## config.mk

```make
export PLATFORM = ihp-sg13g2
export DESIGN_NAME = darkriscv_dbus_bridge
export DESIGN_NICKNAME = d
export VERILOG_FILES = /design/src/rtl/darkriscv_dbus_bridge.sv
export SDC_FILE = /design/constraint.sdc
export NUM_CORES = 1
export LEC_CHECK = 0
export BUFFER_PORTS_ARGS = -buffer_cell sg13g2_buf_2
export CORE_MARGIN = 22
export CORE_UTILIZATION = 44
export DETAILED_ROUTE_END_ITERATION = 16
export PLACE_DENSITY = 0.7
export SLEW_MARGIN = 10
export SYNTH_ARGS = -nofsm -noshare
export SYNTH_HDL_FRONTEND = slang
export SYNTH_SLANG_ARGS = --single-unit
```

## constraint.sdc

```tcl
create_clock -name CLK -period 1.5 [get_ports CLK]
set_input_delay 0.075 -clock CLK [delete_from_list [all_inputs] [get_ports CLK]]
set_output_delay 0.075 -clock CLK [all_outputs]
set_load 0.01 [all_outputs]
```

## src/rtl/darkriscv_dbus_bridge.sv

```systemverilog
// Data-bus bridge from the darkriscv core data port to a word-wide memory port with byte enables.
// Stalls the core via HLT while busy; traps misaligned/illegal/timed-out accesses in a sticky error register.
module darkriscv_dbus_bridge #(
  parameter int TIMEOUT = 255
) (
  input  logic        CLK,
  input  logic        RES,
  input  logic        DAS,
  input  logic        DRD,
  input  logic        DWR,
  input  logic [2:0]  DLEN,
  input  logic [31:0] DADDR,
  input  logic [31:0] DATAO,
  output logic [31:0] DATAI,
  output logic        HLT,
  output logic        MEM_REQ,
  output logic        MEM_WE,
  output logic [3:0]  MEM_BE,
  output logic [31:0] MEM_ADDR,
  output logic [31:0] MEM_WDATA,
  input  logic        MEM_ACK,
  input  logic [31:0] MEM_RDATA,
  input  logic        ERR_CLR,
  output logic        ERR,
  output logic [31:0] ERR_ADDR
);

  typedef enum logic [1:0] {IDLE, BUSY, DONE} state_t;

  localparam logic [15:0] TMO_LAST = 16'(TIMEOUT - 1);

  state_t      state, state_nxt;
  logic [15:0] tmo_cnt;
  logic [31:0] addr_q;
  logic        rd_q;
  logic        start, bad, tmo_hit, err_set;
  logic [31:0] err_addr_new;
  logic [3:0]  be;
  logic [31:0] wdata;

  // Lane steering and legality check for the request currently on the core port.
  always_comb begin
    be    = 4'b0000;
    wdata = DATAO;
    bad   = 1'b0;
    case (DLEN)
      3'd1: begin
        be    = 4'b0001 << DADDR[1:0];
        wdata = {4{DATAO[7:0]}};
      end
      3'd2: begin
        be    = 4'b0011 << DADDR[1:0];
        wdata = {2{DATAO[15:0]}};
        bad   = DADDR[0];
      end
      3'd4: begin
        be  = 4'hF;
        bad = |DADDR[1:0];
      end
      default: bad = 1'b1;
    endcase
    if (DRD && DWR) bad = 1'b1;
  end

  assign start   = DAS && (DRD || DWR);
  assign tmo_hit = (state == BUSY) && !MEM_ACK && (tmo_cnt == TMO_LAST);
  assign HLT     = !RES && (((state == IDLE) && start) || (state == BUSY));

  always_ff @(posedge CLK) begin
    if (RES) state <= IDLE;
    else     state <= state_nxt;
  end

  always_comb begin
    state_nxt    = state;
    err_set      = 1'b0;
    err_addr_new = addr_q;
    case (state)
      IDLE: begin
        if (start) begin
          if (bad) begin
            state_nxt    = DONE;
            err_set      = 1'b1;
            err_addr_new = DADDR;
          end else begin
            state_nxt = BUSY;
          end
        end
      end
      BUSY: begin
        if (MEM_ACK) begin
          state_nxt = DONE;
        end else if (tmo_hit) begin
          state_nxt = DONE;
          err_set   = 1'b1;
        end
      end
      DONE:    state_nxt = IDLE;
      default: state_nxt = IDLE;
    endcase
  end

  always_ff @(posedge CLK) begin
    if (RES) begin
      DATAI     <= 32'h0;
      MEM_REQ   <= 1'b0;
      MEM_WE    <= 1'b0;
      MEM_BE    <= 4'h0;
      MEM_ADDR  <= 32'h0;
      MEM_WDATA <= 32'h0;
      addr_q    <= 32'h0;
      rd_q      <= 1'b0;
      tmo_cnt   <= 16'h0;
      ERR       <= 1'b0;
      ERR_ADDR  <= 32'h0;
    end else begin
      case (state)
        IDLE: begin
          if (start && !bad) begin
            MEM_REQ   <= 1'b1;
            MEM_WE    <= DWR;
            MEM_BE    <= be;
            MEM_ADDR  <= {DADDR[31:2], 2'b00};
            MEM_WDATA <= wdata;
            addr_q    <= DADDR;
            rd_q      <= DRD;
            tmo_cnt   <= 16'h0;
          end else if (start && DRD) begin
            DATAI <= 32'h0;
          end
        end
        BUSY: begin
          if (MEM_ACK) begin
            MEM_REQ <= 1'b0;
            if (rd_q) DATAI <= MEM_RDATA;
          end else if (tmo_hit) begin
            MEM_REQ <= 1'b0;
            DATAI   <= 32'h0;
          end else begin
            tmo_cnt <= tmo_cnt + 16'd1;
          end
        end
        default: ;
      endcase

      // A fresh error beats a simultaneous clear and re-arms the address capture.
      if (err_set) begin
        ERR <= 1'b1;
        if (!ERR || ERR_CLR) ERR_ADDR <= err_addr_new;
      end else if (ERR_CLR) begin
        ERR      <= 1'b0;
        ERR_ADDR <= 32'h0;
      end
    end
  end

endmodule

```

## ihp-sg13g2_excerpts/config.mk

```make
# Some lines of ihp-sg13g2/config.mk
# The design's config.mk overrides what is set with ?=.
export DONT_USE_CELLS += \
sg13g2_lgcp_1 \
sg13g2_sighold \
sg13g2_slgcp_1 \
sg13g2_dfrbp_2
export CORE_MARGIN ?= 17.5
export PLACE_DENSITY ?= 0.65
export MIN_ROUTING_LAYER    ?= Metal2
export MAX_ROUTING_LAYER    ?= Metal5
```

## ihp-sg13g2_excerpts/tech.lef

```lef
# Some lines of ihp-sg13g2/lef/sg13g2_tech.lef
LAYER Metal2
  TYPE ROUTING ;
  DIRECTION VERTICAL ;
  PITCH 0.48 ;
  WIDTH 0.20 ;
END Metal2
LAYER Metal3
  TYPE ROUTING ;
  DIRECTION HORIZONTAL ;
  PITCH 0.42 ;
  WIDTH 0.20 ;
END Metal3
LAYER Metal4
  TYPE ROUTING ;
  DIRECTION VERTICAL ;
  PITCH 0.48 ;
  WIDTH 0.20 ;
END Metal4
LAYER Metal5
  TYPE ROUTING ;
  DIRECTION HORIZONTAL ;
  PITCH 0.42 ;
  WIDTH 0.20 ;
END Metal5
# Some lines of ihp-sg13g2/lef/sg13g2_stdcell.lef
SITE CoreSite
  CLASS CORE ;
  SIZE 0.48 BY 3.78 ;
END CoreSite
```

## ihp-sg13g2_excerpts/setRC.tcl

```tcl
# Some lines of ihp-sg13g2/setRC.tcl
# kohm/um and pF/um, for estimates until the routed wires are extracted.
set_layer_rc -layer Metal2 -resistance 2.53519E-03 -capacitance 1.69121E-04
set_layer_rc -layer Metal3 -resistance 1.54329E-03 -capacitance 1.82832E-04
set_layer_rc -layer Metal4 -resistance 6.31424E-04 -capacitance 1.66454E-04
set_layer_rc -layer Metal5 -resistance 6.84051E-04 -capacitance 8.57431E-05
set_wire_rc -signal -resistance 2.07259E-03 -capacitance 1.73072E-04
set_wire_rc -clock -resistance 2.48603E-03 -capacitance 1.44812E-04
```

## ihp-sg13g2_excerpts/cells.lib

```liberty
/* Excerpt of the cell library that the flow read, with its values unchanged. It holds, for a
   selection of cell families, the type with the most instances after synthesis. It also covers part
   of the worst setup path after synthesis. Delay tables are given for some arcs of that path.
   Everything else is left out. */
/* ihp-sg13g2/lib/sg13g2_stdcell_typ_1p20V_25C.lib */
library (sg13g2_stdcell_typ_1p20V_25C) {
  delay_model : table_lookup;
  capacitive_load_unit (1,pf);
  leakage_power_unit : "1pW";
  time_unit : "1ns";
  voltage_unit : "1V";
  nom_temperature : 25;
  nom_voltage : 1.2;
  operating_conditions (sg13g2_stdcell_typ_1p20V_25C) {
    process : 1;
    temperature : 25;
    voltage : 1.2;
  }
  lu_table_template (TIMING_DELAY_7x7ds1) {
    variable_1 : input_net_transition;
    variable_2 : total_output_net_capacitance;
  }
  cell (sg13g2_a21oi_1) {
    area : 9.072;
    cell_leakage_power : 114.477;
    pin (Y) {
      direction : "output";
      function : "!((A1*A2)+B1)";
    }
    pin (A1) {
      direction : "input";
      capacitance : 0.00301392;
    }
    pin (A2) {
      direction : "input";
      capacitance : 0.00304949;
    }
    pin (B1) {
      direction : "input";
      capacitance : 0.00287829;
    }
  }
  cell (sg13g2_and2_2) {
    area : 10.8864;
    pin (X) {
      direction : "output";
      function : "(A*B)";
      timing () {
        related_pin : "B";
        timing_sense : positive_unate;
        timing_type : combinational;
        cell_fall (TIMING_DELAY_7x7ds1) {
          index_1 ("0.0186, 0.0966, 0.174, 0.3294, 0.6408, 1.263, 2.5074");
          index_2 ("0.001, 0.0468, 0.078, 0.1296, 0.216, 0.36, 0.6");
          values ( \
            "0.074497, 0.139171, 0.174708, 0.232381, 0.328443, 0.488032, 0.753832", \
            "0.114146, 0.179688, 0.215261, 0.273043, 0.369015, 0.528655, 0.794549", \
            "0.142229, 0.209803, 0.245501, 0.303353, 0.399345, 0.559058, 0.824932", \
            "0.18397, 0.255724, 0.29167, 0.349391, 0.445371, 0.605014, 0.870596", \
            "0.242549, 0.323511, 0.359714, 0.41697, 0.512888, 0.672195, 0.937362", \
            "0.315957, 0.410957, 0.44954, 0.508176, 0.602222, 0.761617, 1.02617", \
            "0.411332, 0.526276, 0.568827, 0.629233, 0.725502, 0.883789, 1.14748" \
          );
        }
      }
    }
    pin (A) {
      direction : "input";
      capacitance : 0.00253864;
    }
    pin (B) {
      direction : "input";
      capacitance : 0.00255322;
    }
  }
  cell (sg13g2_buf_8) {
    area : 23.5872;
    pin (X) {
      direction : "output";
      function : "A";
      timing () {
        related_pin : "A";
        timing_sense : positive_unate;
        timing_type : combinational;
        cell_fall (TIMING_DELAY_7x7ds1) {
          index_1 ("0.0186, 0.0966, 0.174, 0.3294, 0.6408, 1.263, 2.5074");
          index_2 ("0.001, 0.1872, 0.312, 0.5184, 0.864, 1.44, 2.4");
          values ( \
            "0.0630408, 0.128584, 0.164302, 0.222447, 0.319423, 0.480942, 0.749679", \
            "0.100198, 0.166951, 0.202729, 0.260967, 0.357986, 0.519298, 0.787991", \
            "0.124937, 0.193854, 0.229647, 0.287936, 0.384826, 0.546217, 0.814808", \
            "0.160674, 0.234479, 0.270332, 0.328381, 0.425315, 0.58644, 0.855168", \
            "0.209615, 0.292884, 0.329405, 0.386781, 0.483137, 0.643491, 0.912004", \
            "0.270826, 0.368124, 0.405768, 0.465241, 0.5607, 0.720198, 0.98756", \
            "0.347584, 0.465706, 0.509064, 0.569767, 0.666411, 0.82741, 1.09411" \
          );
        }
      }
    }
    pin (A) {
      direction : "input";
      capacitance : 0.00856578;
    }
  }
  cell (sg13g2_dfrbpq_1) {
    area : 48.9888;
    cell_leakage_power : 510.516;
    pin (Q) {
      direction : "output";
      function : "IQ";
    }
    pin (CLK) {
      direction : "input";
      capacitance : 0.00276968;
    }
    pin (D) {
      direction : "input";
      capacitance : 0.00141962;
    }
    pin (RESET_B) {
      direction : "input";
      capacitance : 0.00508666;
    }
    ff (IQ,IQN) {
      clear : "RESET_B'";
      clocked_on : "CLK";
      next_state : "D";
    }
  }
  cell (sg13g2_nand2_1) {
    area : 7.2576;
    cell_leakage_power : 81.2456;
    pin (Y) {
      direction : "output";
      function : "!(A*B)";
    }
    pin (A) {
      direction : "input";
      capacitance : 0.00288593;
    }
    pin (B) {
      direction : "input";
      capacitance : 0.00297812;
    }
  }
  cell (sg13g2_nand4_1) {
    area : 10.8864;
    pin (Y) {
      direction : "output";
      function : "!(A*B*C*D)";
      timing () {
        related_pin : "C";
        timing_sense : negative_unate;
        timing_type : combinational;
        cell_fall (TIMING_DELAY_7x7ds1) {
          index_1 ("0.0186, 0.0966, 0.174, 0.3294, 0.6408, 1.263, 2.5074");
          index_2 ("0.001, 0.0234, 0.039, 0.0648, 0.108, 0.18, 0.3");
          values ( \
            "0.0791897, 0.257114, 0.379621, 0.581898, 0.920276, 1.48483, 2.42468", \
            "0.10484, 0.287102, 0.410026, 0.612881, 0.951772, 1.51633, 2.45636", \
            "0.122763, 0.31317, 0.436788, 0.639716, 0.978718, 1.5433, 2.48382", \
            "0.149237, 0.359991, 0.487556, 0.692292, 1.03187, 1.59691, 2.53813", \
            "0.184844, 0.43981, 0.57861, 0.793643, 1.13878, 1.70466, 2.64554", \
            "0.231357, 0.56474, 0.728882, 0.968928, 1.3381, 1.91894, 2.86522", \
            "0.305536, 0.750595, 0.96008, 1.24848, 1.67121, 2.30329, 3.28792" \
          );
        }
      }
    }
    pin (A) {
      direction : "input";
      capacitance : 0.00287103;
    }
    pin (B) {
      direction : "input";
      capacitance : 0.00301034;
    }
    pin (C) {
      direction : "input";
      capacitance : 0.00302907;
    }
    pin (D) {
      direction : "input";
      capacitance : 0.00299934;
    }
  }
  cell (sg13g2_nor2b_1) {
    area : 9.072;
    cell_leakage_power : 130.258;
    pin (Y) {
      direction : "output";
      function : "!(A+!B_N)";
    }
    pin (A) {
      direction : "input";
      capacitance : 0.00292348;
    }
    pin (B_N) {
      direction : "input";
      capacitance : 0.00226593;
    }
  }
}
```

# [Word-level counts from Yosys, hierarchy flattened]
# Index checks and enable logic that the tools add are counted.
[totals] regBits=184 latchBits=0 mem_bits_rw=0 romBits=0 input_bits=106 word_cells=90 n_memories=0
[classes] add_sub_neg=1 mul=0 div_mod_pow=0 magnitude_cmp=0 eq_ne=14 shifts=2 mux=36 bitwise=0 reduce_logical=25
[ops] op="$mux 32" count=11
[ops] op="$pmux 32 s2" count=2
[ops] op="$mux 16" count=3
[ops] op="$pmux 16 s2" count=1
[ops] op="$add 16x1->16 const B" count=1
[ops] op="$eq 16x8->1 const B" count=1
[ops] op="$pmux 4 s3" count=1
[ops] op="$mux 1" count=10
[ops] op="$logic_and 1x1->1" count=8
[ops] op="$mux 2" count=4
[ops] op="$ne 2x2->1 const B" count=4
[ops] op="$ne 2x1->1 const B" count=3
[ops] op="$ne 3x3->1 const B" count=2
[ops] op="$reduce_and 2->1" count=3
[ops] op="$reduce_and 5->1" count=1
[ops] op="$logic_not 1->1" count=4
[ops] op="$pmux 1 s2" count=2
[ops] op="$pmux 2 s2" count=1
[ops] op="$reduce_and 4->1" count=1
[ops] op="$reduce_bool 2->1" count=2
[ops] op="$shl 1x2->4 const A" count=1
[ops] op="$shl 2x2->4 const A" count=1
[ops] op="$eq 3x1->1 const B" count=1
[ops] op="$eq 3x2->1 const B" count=1
[ops] op="7 further kinds" count=9

# [Depth between registers and ports, before layout]
[logic_depth] depth_word=8 depth_mapped=10

# [Worst setup path after synthesis]
# No wires, ideal clock.
[synth_path] path_type="register to register" start="reg tmo_cnt[5]" end="reg DATAI[0]" arrival_time_ps=1275 setup_slack_ps=107 path_stages_with_launch=10 synth_period_minus_slack_ps=1393 cell_sequence="dfrbpq_1 > and4_2 > nand4_1 > or2_1 > buf_4 > and2_2 > or3_1 > buf_8 > buf_16 > mux2_1"
[synth_via] elab_chain_cells=4
[synth_rtl] item="from (decl)" line="33" source="logic [15:0] tmo_cnt;"
[synth_rtl] item="from (signal assigned)" line="140" source="tmo_cnt <= tmo_cnt + 16'd1;"
[synth_rtl] item="$eq 16x8->1" line="66" source="assign tmo_hit = (state == BUSY) && !MEM_ACK && (tmo_cnt == TMO_LAST);"
[synth_rtl] item="$logic_and 1x1->1" line="66"
[synth_rtl] item="$ne 3x3->1 (no source line)"
[synth_rtl] item="$reduce_and 5->1 (no source line)"
[synth_rtl] item="to (signal assigned)" line="105" source="DATAI <= 32'h0;"
[synth_rtl] item="to (signal assigned)" line="129" source="DATAI <= 32'h0;"
[synth_rtl] item="to (signal assigned)" line="135" source="if (rd_q) DATAI <= MEM_RDATA;"
[synth_rtl] item="to (decl)" line="14" source="output logic [31:0] DATAI,"
# Every way passes these cells.
# A chain may end at the register's enable or synchronous reset.

# [Worst setup path after layout]
[layout_path] start="reg tmo_cnt[7]" end="reg DATAI[2]"
# The elaborated chain is that of the path after synthesis.

# [Cells and area after synthesis, for the excerpt's cell types]
[synth_cells_by_type] cell="dfrbpq_1" count=154 total_area_um2=7544.3
[synth_cells_by_type] cell="nand2_1" count=106 total_area_um2=769.3
[synth_cells_by_type] cell="a21oi_1" count=81 total_area_um2=734.8
[synth_cells_by_type] cell="nor2b_1" count=71 total_area_um2=644.1
[synth_cells_by_type] cell="nand4_1" count=5 total_area_um2=54.4
[synth_cells_by_type] cell="buf_8" count=1 total_area_um2=23.6
[synth_cells_by_type] cell="and2_2" count=1 total_area_um2=10.9
[synth_cells_by_type] cell="types not in the excerpt (29)" count=391 total_area_um2=4160.0
[synth_cells_by_type] cell="all cells" count=810 total_area_um2=13941.5

# [Worst setup path after synthesis, arc by arc]
# No wires, ideal clock.
[synth_launch] path_type="register to register" launch_clk_at_ns=0.0000
[synth_arcs] cell="dfrbpq_1" pins="CLK to Q" edges="rise to rise" in_slew_ns=0.0000 output_load_pF=0.0146 arc_delay_ns=0.1868 t_out_ns=0.1868
[synth_arcs] cell="and4_2" pins="B to X" edges="rise to rise" in_slew_ns=0.0692 output_load_pF=0.0123 arc_delay_ns=0.2004 t_out_ns=0.3872
[synth_arcs] cell="nand4_1" pins="C to Y" edges="rise to fall" in_slew_ns=0.0603 output_load_pF=0.0051 arc_delay_ns=0.1256 t_out_ns=0.5128
[synth_arcs] cell="or2_1" pins="B to X" edges="fall to fall" in_slew_ns=0.0995 output_load_pF=0.0036 arc_delay_ns=0.1263 t_out_ns=0.6392
[synth_arcs] cell="buf_4" pins="A to X" edges="fall to fall" in_slew_ns=0.0311 output_load_pF=0.0198 arc_delay_ns=0.0815 t_out_ns=0.7206
[synth_arcs] cell="and2_2" pins="B to X" edges="fall to fall" in_slew_ns=0.0304 output_load_pF=0.0116 arc_delay_ns=0.0955 t_out_ns=0.8161
[synth_arcs] cell="or3_1" pins="B to X" edges="fall to fall" in_slew_ns=0.0339 output_load_pF=0.0084 arc_delay_ns=0.1585 t_out_ns=0.9746
[synth_arcs] cell="buf_8" pins="A to X" edges="fall to fall" in_slew_ns=0.0506 output_load_pF=0.0603 arc_delay_ns=0.0993 t_out_ns=1.0739
[synth_arcs] cell="buf_16" pins="A to X" edges="fall to fall" in_slew_ns=0.0387 output_load_pF=0.0500 arc_delay_ns=0.0814 t_out_ns=1.1554
[synth_arcs] cell="mux2_1" pins="S to X" edges="fall to rise" in_slew_ns=0.0259 output_load_pF=0.0014 arc_delay_ns=0.1200 t_out_ns=1.2753
[synth_path_end] arrival_time_ns=1.2753 t_required_ns=1.3819 setup_slack_ns=0.1065

==> load_flow_metrics.sql <==
INSERT INTO impl_metrics (metric_group, metric, value, unit) VALUES
('run_status', 'outcome', 'complete, but fails checks', ''),
('run_status', 'failed_checks', 'max-fanout violations', ''),
('final_layout', 'finish.cell_count_without_fillers', '1362', ''),
('placed_design', 'placed_cell_area', '17170', 'µm²'),
('critical_path', 'reg2regPathDepth', '8', ''),
('floorplan', 'floorplan.rows', '46', ''),
('routing', 'num_vias', '7097', ''),
('critical_path', 'critical_path_buf_inv_count', '2', ''),
('critical_path', 'reg2reg_slack', '0.06', 'ns'),
('worst_hold_path', 'min_delay_path_depth', '4', ''),
('placed_design', 'dp_cells', '1204', ''),
('timing', 'timing.max_slew.rel_slack', '0.8699', ''),
('timing', 'max_freq', '0.6968', 'GHz'),
('timing', 'max_fanout_violation_count', '1', ''),
('routing', 'via_per_inst', '5.211', ''),
('routing', 'metal3WireLength', '16050', 'µm'),
('critical_path', 'worst-endpoint-arrival', '1.69', 'ns'),
('critical_path', 'cp_top_family', 'simple AND/OR/NAND/NOR gates', ''),
('critical_path', 'cp_max_fo', '8', ''),
('routing', 'routed_wl', '34670', 'µm'),
('power', 'static-leakage-power', '0.8181', 'µW'),
('clocking', 'clockBufferDepth', '3', ''),
('critical_path', 'timing_worst_setup_path_type', 'flop to flop', ''),
('clocking', 'clock_latency', '0.37', 'ns'),
('clocking', 'htree_levels', '5', ''),
('global_route', 'grt_pass1_vias', '7584', ''),
('floorplan', 'coreArea', '30880', 'µm²'),
('final_layout', 'final_layout_size_suffix_gt1_frac', '0.2526', ''),
('floorplan', 'die-area', '49290', 'µm²'),
('critical_path', 'critical-path-max-stage-delay', '0.20', 'ns'),
('global_route', 'global_route.usage.total', '0.09336', ''),
('critical_path', 'worst_setup_path_end_kind', 'flop', ''),
('yosys', 'xor_xnor_fraction_of_synth_area', '0.01562', ''),
('routing', 'drt-pass1-iter-count', '4', ''),
('yosys', 'main_combinational_cell_family_by_area_after_synthesis', 'simple AND/OR/NAND/NOR gates', ''),
('timing', 'timing_max_transition_violations_final', '0', ''),
('floorplan', 'initial_core_utilization', '0.4515', ''),
('global_route', 'initial_antenna_violation_count', '0', ''),
('yosys', 'yosysSeqAreaShare', '0.5411', ''),
('critical_path', 'worst_setup_path_start_kind', 'flop', ''),
('placed_design', 'port_buffers', '239', ''),
('critical_path', 'critical_register_to_register_path_startpoint', 'tmo_cnt[7]$_SDFFE_PP0P_', ''),
('power', 'power.density_cell_area', '556.7', 'nW/µm²'),
('clocking', 'cts_num_sinks', '154', ''),
('floorplan', 'well_tap_count', '0', ''),
('yosys', 'mappedNetlistArea', '13940', 'µm²'),
('routing', 'detail-route-antenna-nets', '0', ''),
('critical_path', 'cp_cell_sequence', 'and4_2 -> nand4_1 -> or2_1 -> and2_2 -> or3_1 -> buf_4 -> buf_4 -> mux2_1', ''),
('timing', 'rsz0062_at_grt', 'true', ''),
('timing', 'fin_crit', '1.435', 'ns'),
('yosys', 'yosys.cell_types.count', '36', ''),
('critical_path', 'rr_endpoint', 'DATAI[2]$_SDFFE_PP0P_', ''),
('timing', 'post-route-period-util', '0.9567', ''),
('yosys', 'synth_top_flop_cell', 'dfrbpq_1', ''),
('yosys', 'synth.ff_latch_count', '154', ''),
('yosys', 'synthCells', '810', ''),
('clocking', 'cts_tree', 'done', ''),
('routing', 'dr.first_iter.drc_count', '287', ''),
('worst_hold_path', 'holdCritStartpoint', 'DATAO[28]', ''),
('yosys', 'ys.warnings.count', '1', ''),
('routing', 'metal4_length', '670', 'µm'),
('routing', 'wl_metal2', '17940', 'µm'),
('timing', 'setup_violators_final', '0', ''),
('critical_path', 'timing.critical_path.mode_cell', 'buf_4', ''),
('job', 'max-cap-violations', '0', ''),
('power', 'irDropWorstVdd', '0.006017', 'V'),
('timing', 'tightestPinTransition', '0.3261', 'ns'),
('clocking', 'clockRootBuffer', 'buf_8', ''),
('floorplan', 'die-width', '222.0', 'µm'),
('critical_path', 'timing.critical_path.required', '1.75', 'ns'),
('routing', 'routed_wire_length_per_instance', '25.45', 'µm');
## worst max-delay path by stage
stage,end,slack [ns],depth (start not counted),start
after floorplan,DATAI[0]$_SDFFE_PP0P_,0.11,9,tmo_cnt[5]$_SDFFE_PP0P_
after global placement,MEM_WDATA[23]$_SDFFE_PP0P_,-0.02,10,DADDR[0]
after detailed placement,MEM_WDATA[23]$_SDFFE_PP0P_,-0.05,10,DADDR[0]
after CTS,ERR_ADDR[29]$_SDFFE_PP0P_,0.001,8,tmo_cnt[6]$_SDFFE_PP0P_
after global routing,DATAI[13]$_SDFFE_PP0P_,-0.02,8,tmo_cnt[7]$_SDFFE_PP0P_
final,DATAI[2]$_SDFFE_PP0P_,0.06,8,tmo_cnt[7]$_SDFFE_PP0P_
## logic make-up (layout without fill, tap and decap cells)
logic type	after synthesis	in the layout
simple gates	361	361
mux	40	40
flops	154	154
xor+xnor	15	15
other cells	2	156
buf+inv	103	501
compound gates	135	135
## registers in the layout, summed over array words and instances, names as in the netlist
name       flops
MEM_WDATA     32
MEM_REQ        1
tmo_cnt       16
ERR_ADDR      32
MEM_BE         4
addr_q        32
ERR            1
DATAI         32
MEM_WE         1
rd_q           1
state          2
## where the power goes
group	switching (µW)	internal, µW	total, µW
Combinational	461	524	985
Sequential	55.2	5750	5800
Clock	1430	3170	4600
## metal layers
| layer | up-vias | global-route usage | part of all wire |
|---|---|---|---|
| Metal1 | 3781 | - | - |
| Metal5 | - | 0 | 0 |
| Metal4 | 0 | 0.0001820 | 0.019 |
| Metal3 | 119 | 0.1547 | 0.46 |
| Metal2 | 3197 | 0.2265 | 0.52 |
## cell usage in the layout (no fill, tap or decap), types with 2 or more instances in the layout
master,count
a21oi_1,81
a221oi_1,33
a22oi_1,10
and2_1,34
buf_1,64
buf_16,18
buf_2,263
buf_4,9
buf_8,38
dfrbpq_1,151
dfrbpq_2,3
dlygate4sd3_1,96
inv_1,13
mux2_1,38
mux2_2,2
nand2_1,106
nand2b_1,20
nand3_1,10
nand4_1,5
nor2_1,51
nor2_2,2
nor2b_1,70
nor3_1,47
nor3_2,4
o21ai_1,10
or2_1,2
or3_1,3
tiehi,154
tielo,2
xnor2_1,3
xor2_1,12
## per-stage QoR
step | setup slack (ns) | util | TNS [ns] | hold slack [ns]
final | 0.06492 | 0.6628 | 0 | 0.01365
after global routing | -0.01739 | 0.6628 | -0.1970 | 0.01489
after global placement | -0.01516 | 0.5559 | -0.03662 | 0.2560
after CTS | 0.001076 | 0.6565 | 0 | 0.003919
after floorplan | 0.1065 | - | 0 | 0.1808
after detailed placement | -0.05274 | 0.5559 | -0.6825 | 0.2581
## final cells by class
cell class	instances	area, µm²
Fill cell	1451	10410
Sequential cell	154	7550
Multi-Input combinational cell	551	5452
Timing Repair Buffer	439	4757
Clock buffer	49	1504
Tie cell	156	1132
Inverter	7	38.10
Clock inverter	6	32.66
## tightest hold or removal path, cell delays in order
cell,delay [ns]
buf_2,0.07
a21oi_1,0.07
nand2b_1,0.07
a21oi_1,0.05
## timing repair
item                       CTS  global route
pin swaps                    0             9
setup buffers                0             7
setup endpoints to repair    1           108
gates resized for setup      1            23
gates cloned                 0             0
hold buffers                96             0
hold endpoints to repair   128             0
## cell usage after synthesis, drive strengths merged, types with 2 or more instances
cell	count	share of area
nor2b	71	0.046
xnor2	3	0.0031
a221oi	33	0.034
a22oi	10	0.0078
a21oi	81	0.053
xor2	12	0.012
nor2	53	0.028
or2	2	0.0013
or3	3	0.0027
mux2	40	0.052
dfrbpq	154	0.54
inv	7	0.0027
nand2b	21	0.014
nand3	10	0.0065
nor3	51	0.033
dlygate4sd2	4	0.0042
buf	90	0.061
and2	35	0.023
nand2	106	0.055
dlygate4sd1	2	0.0021
o21ai	10	0.0065
nor4	2	0.0016
nand4	5	0.0039
No activity file was read; power rests on OpenSTA's default activity.
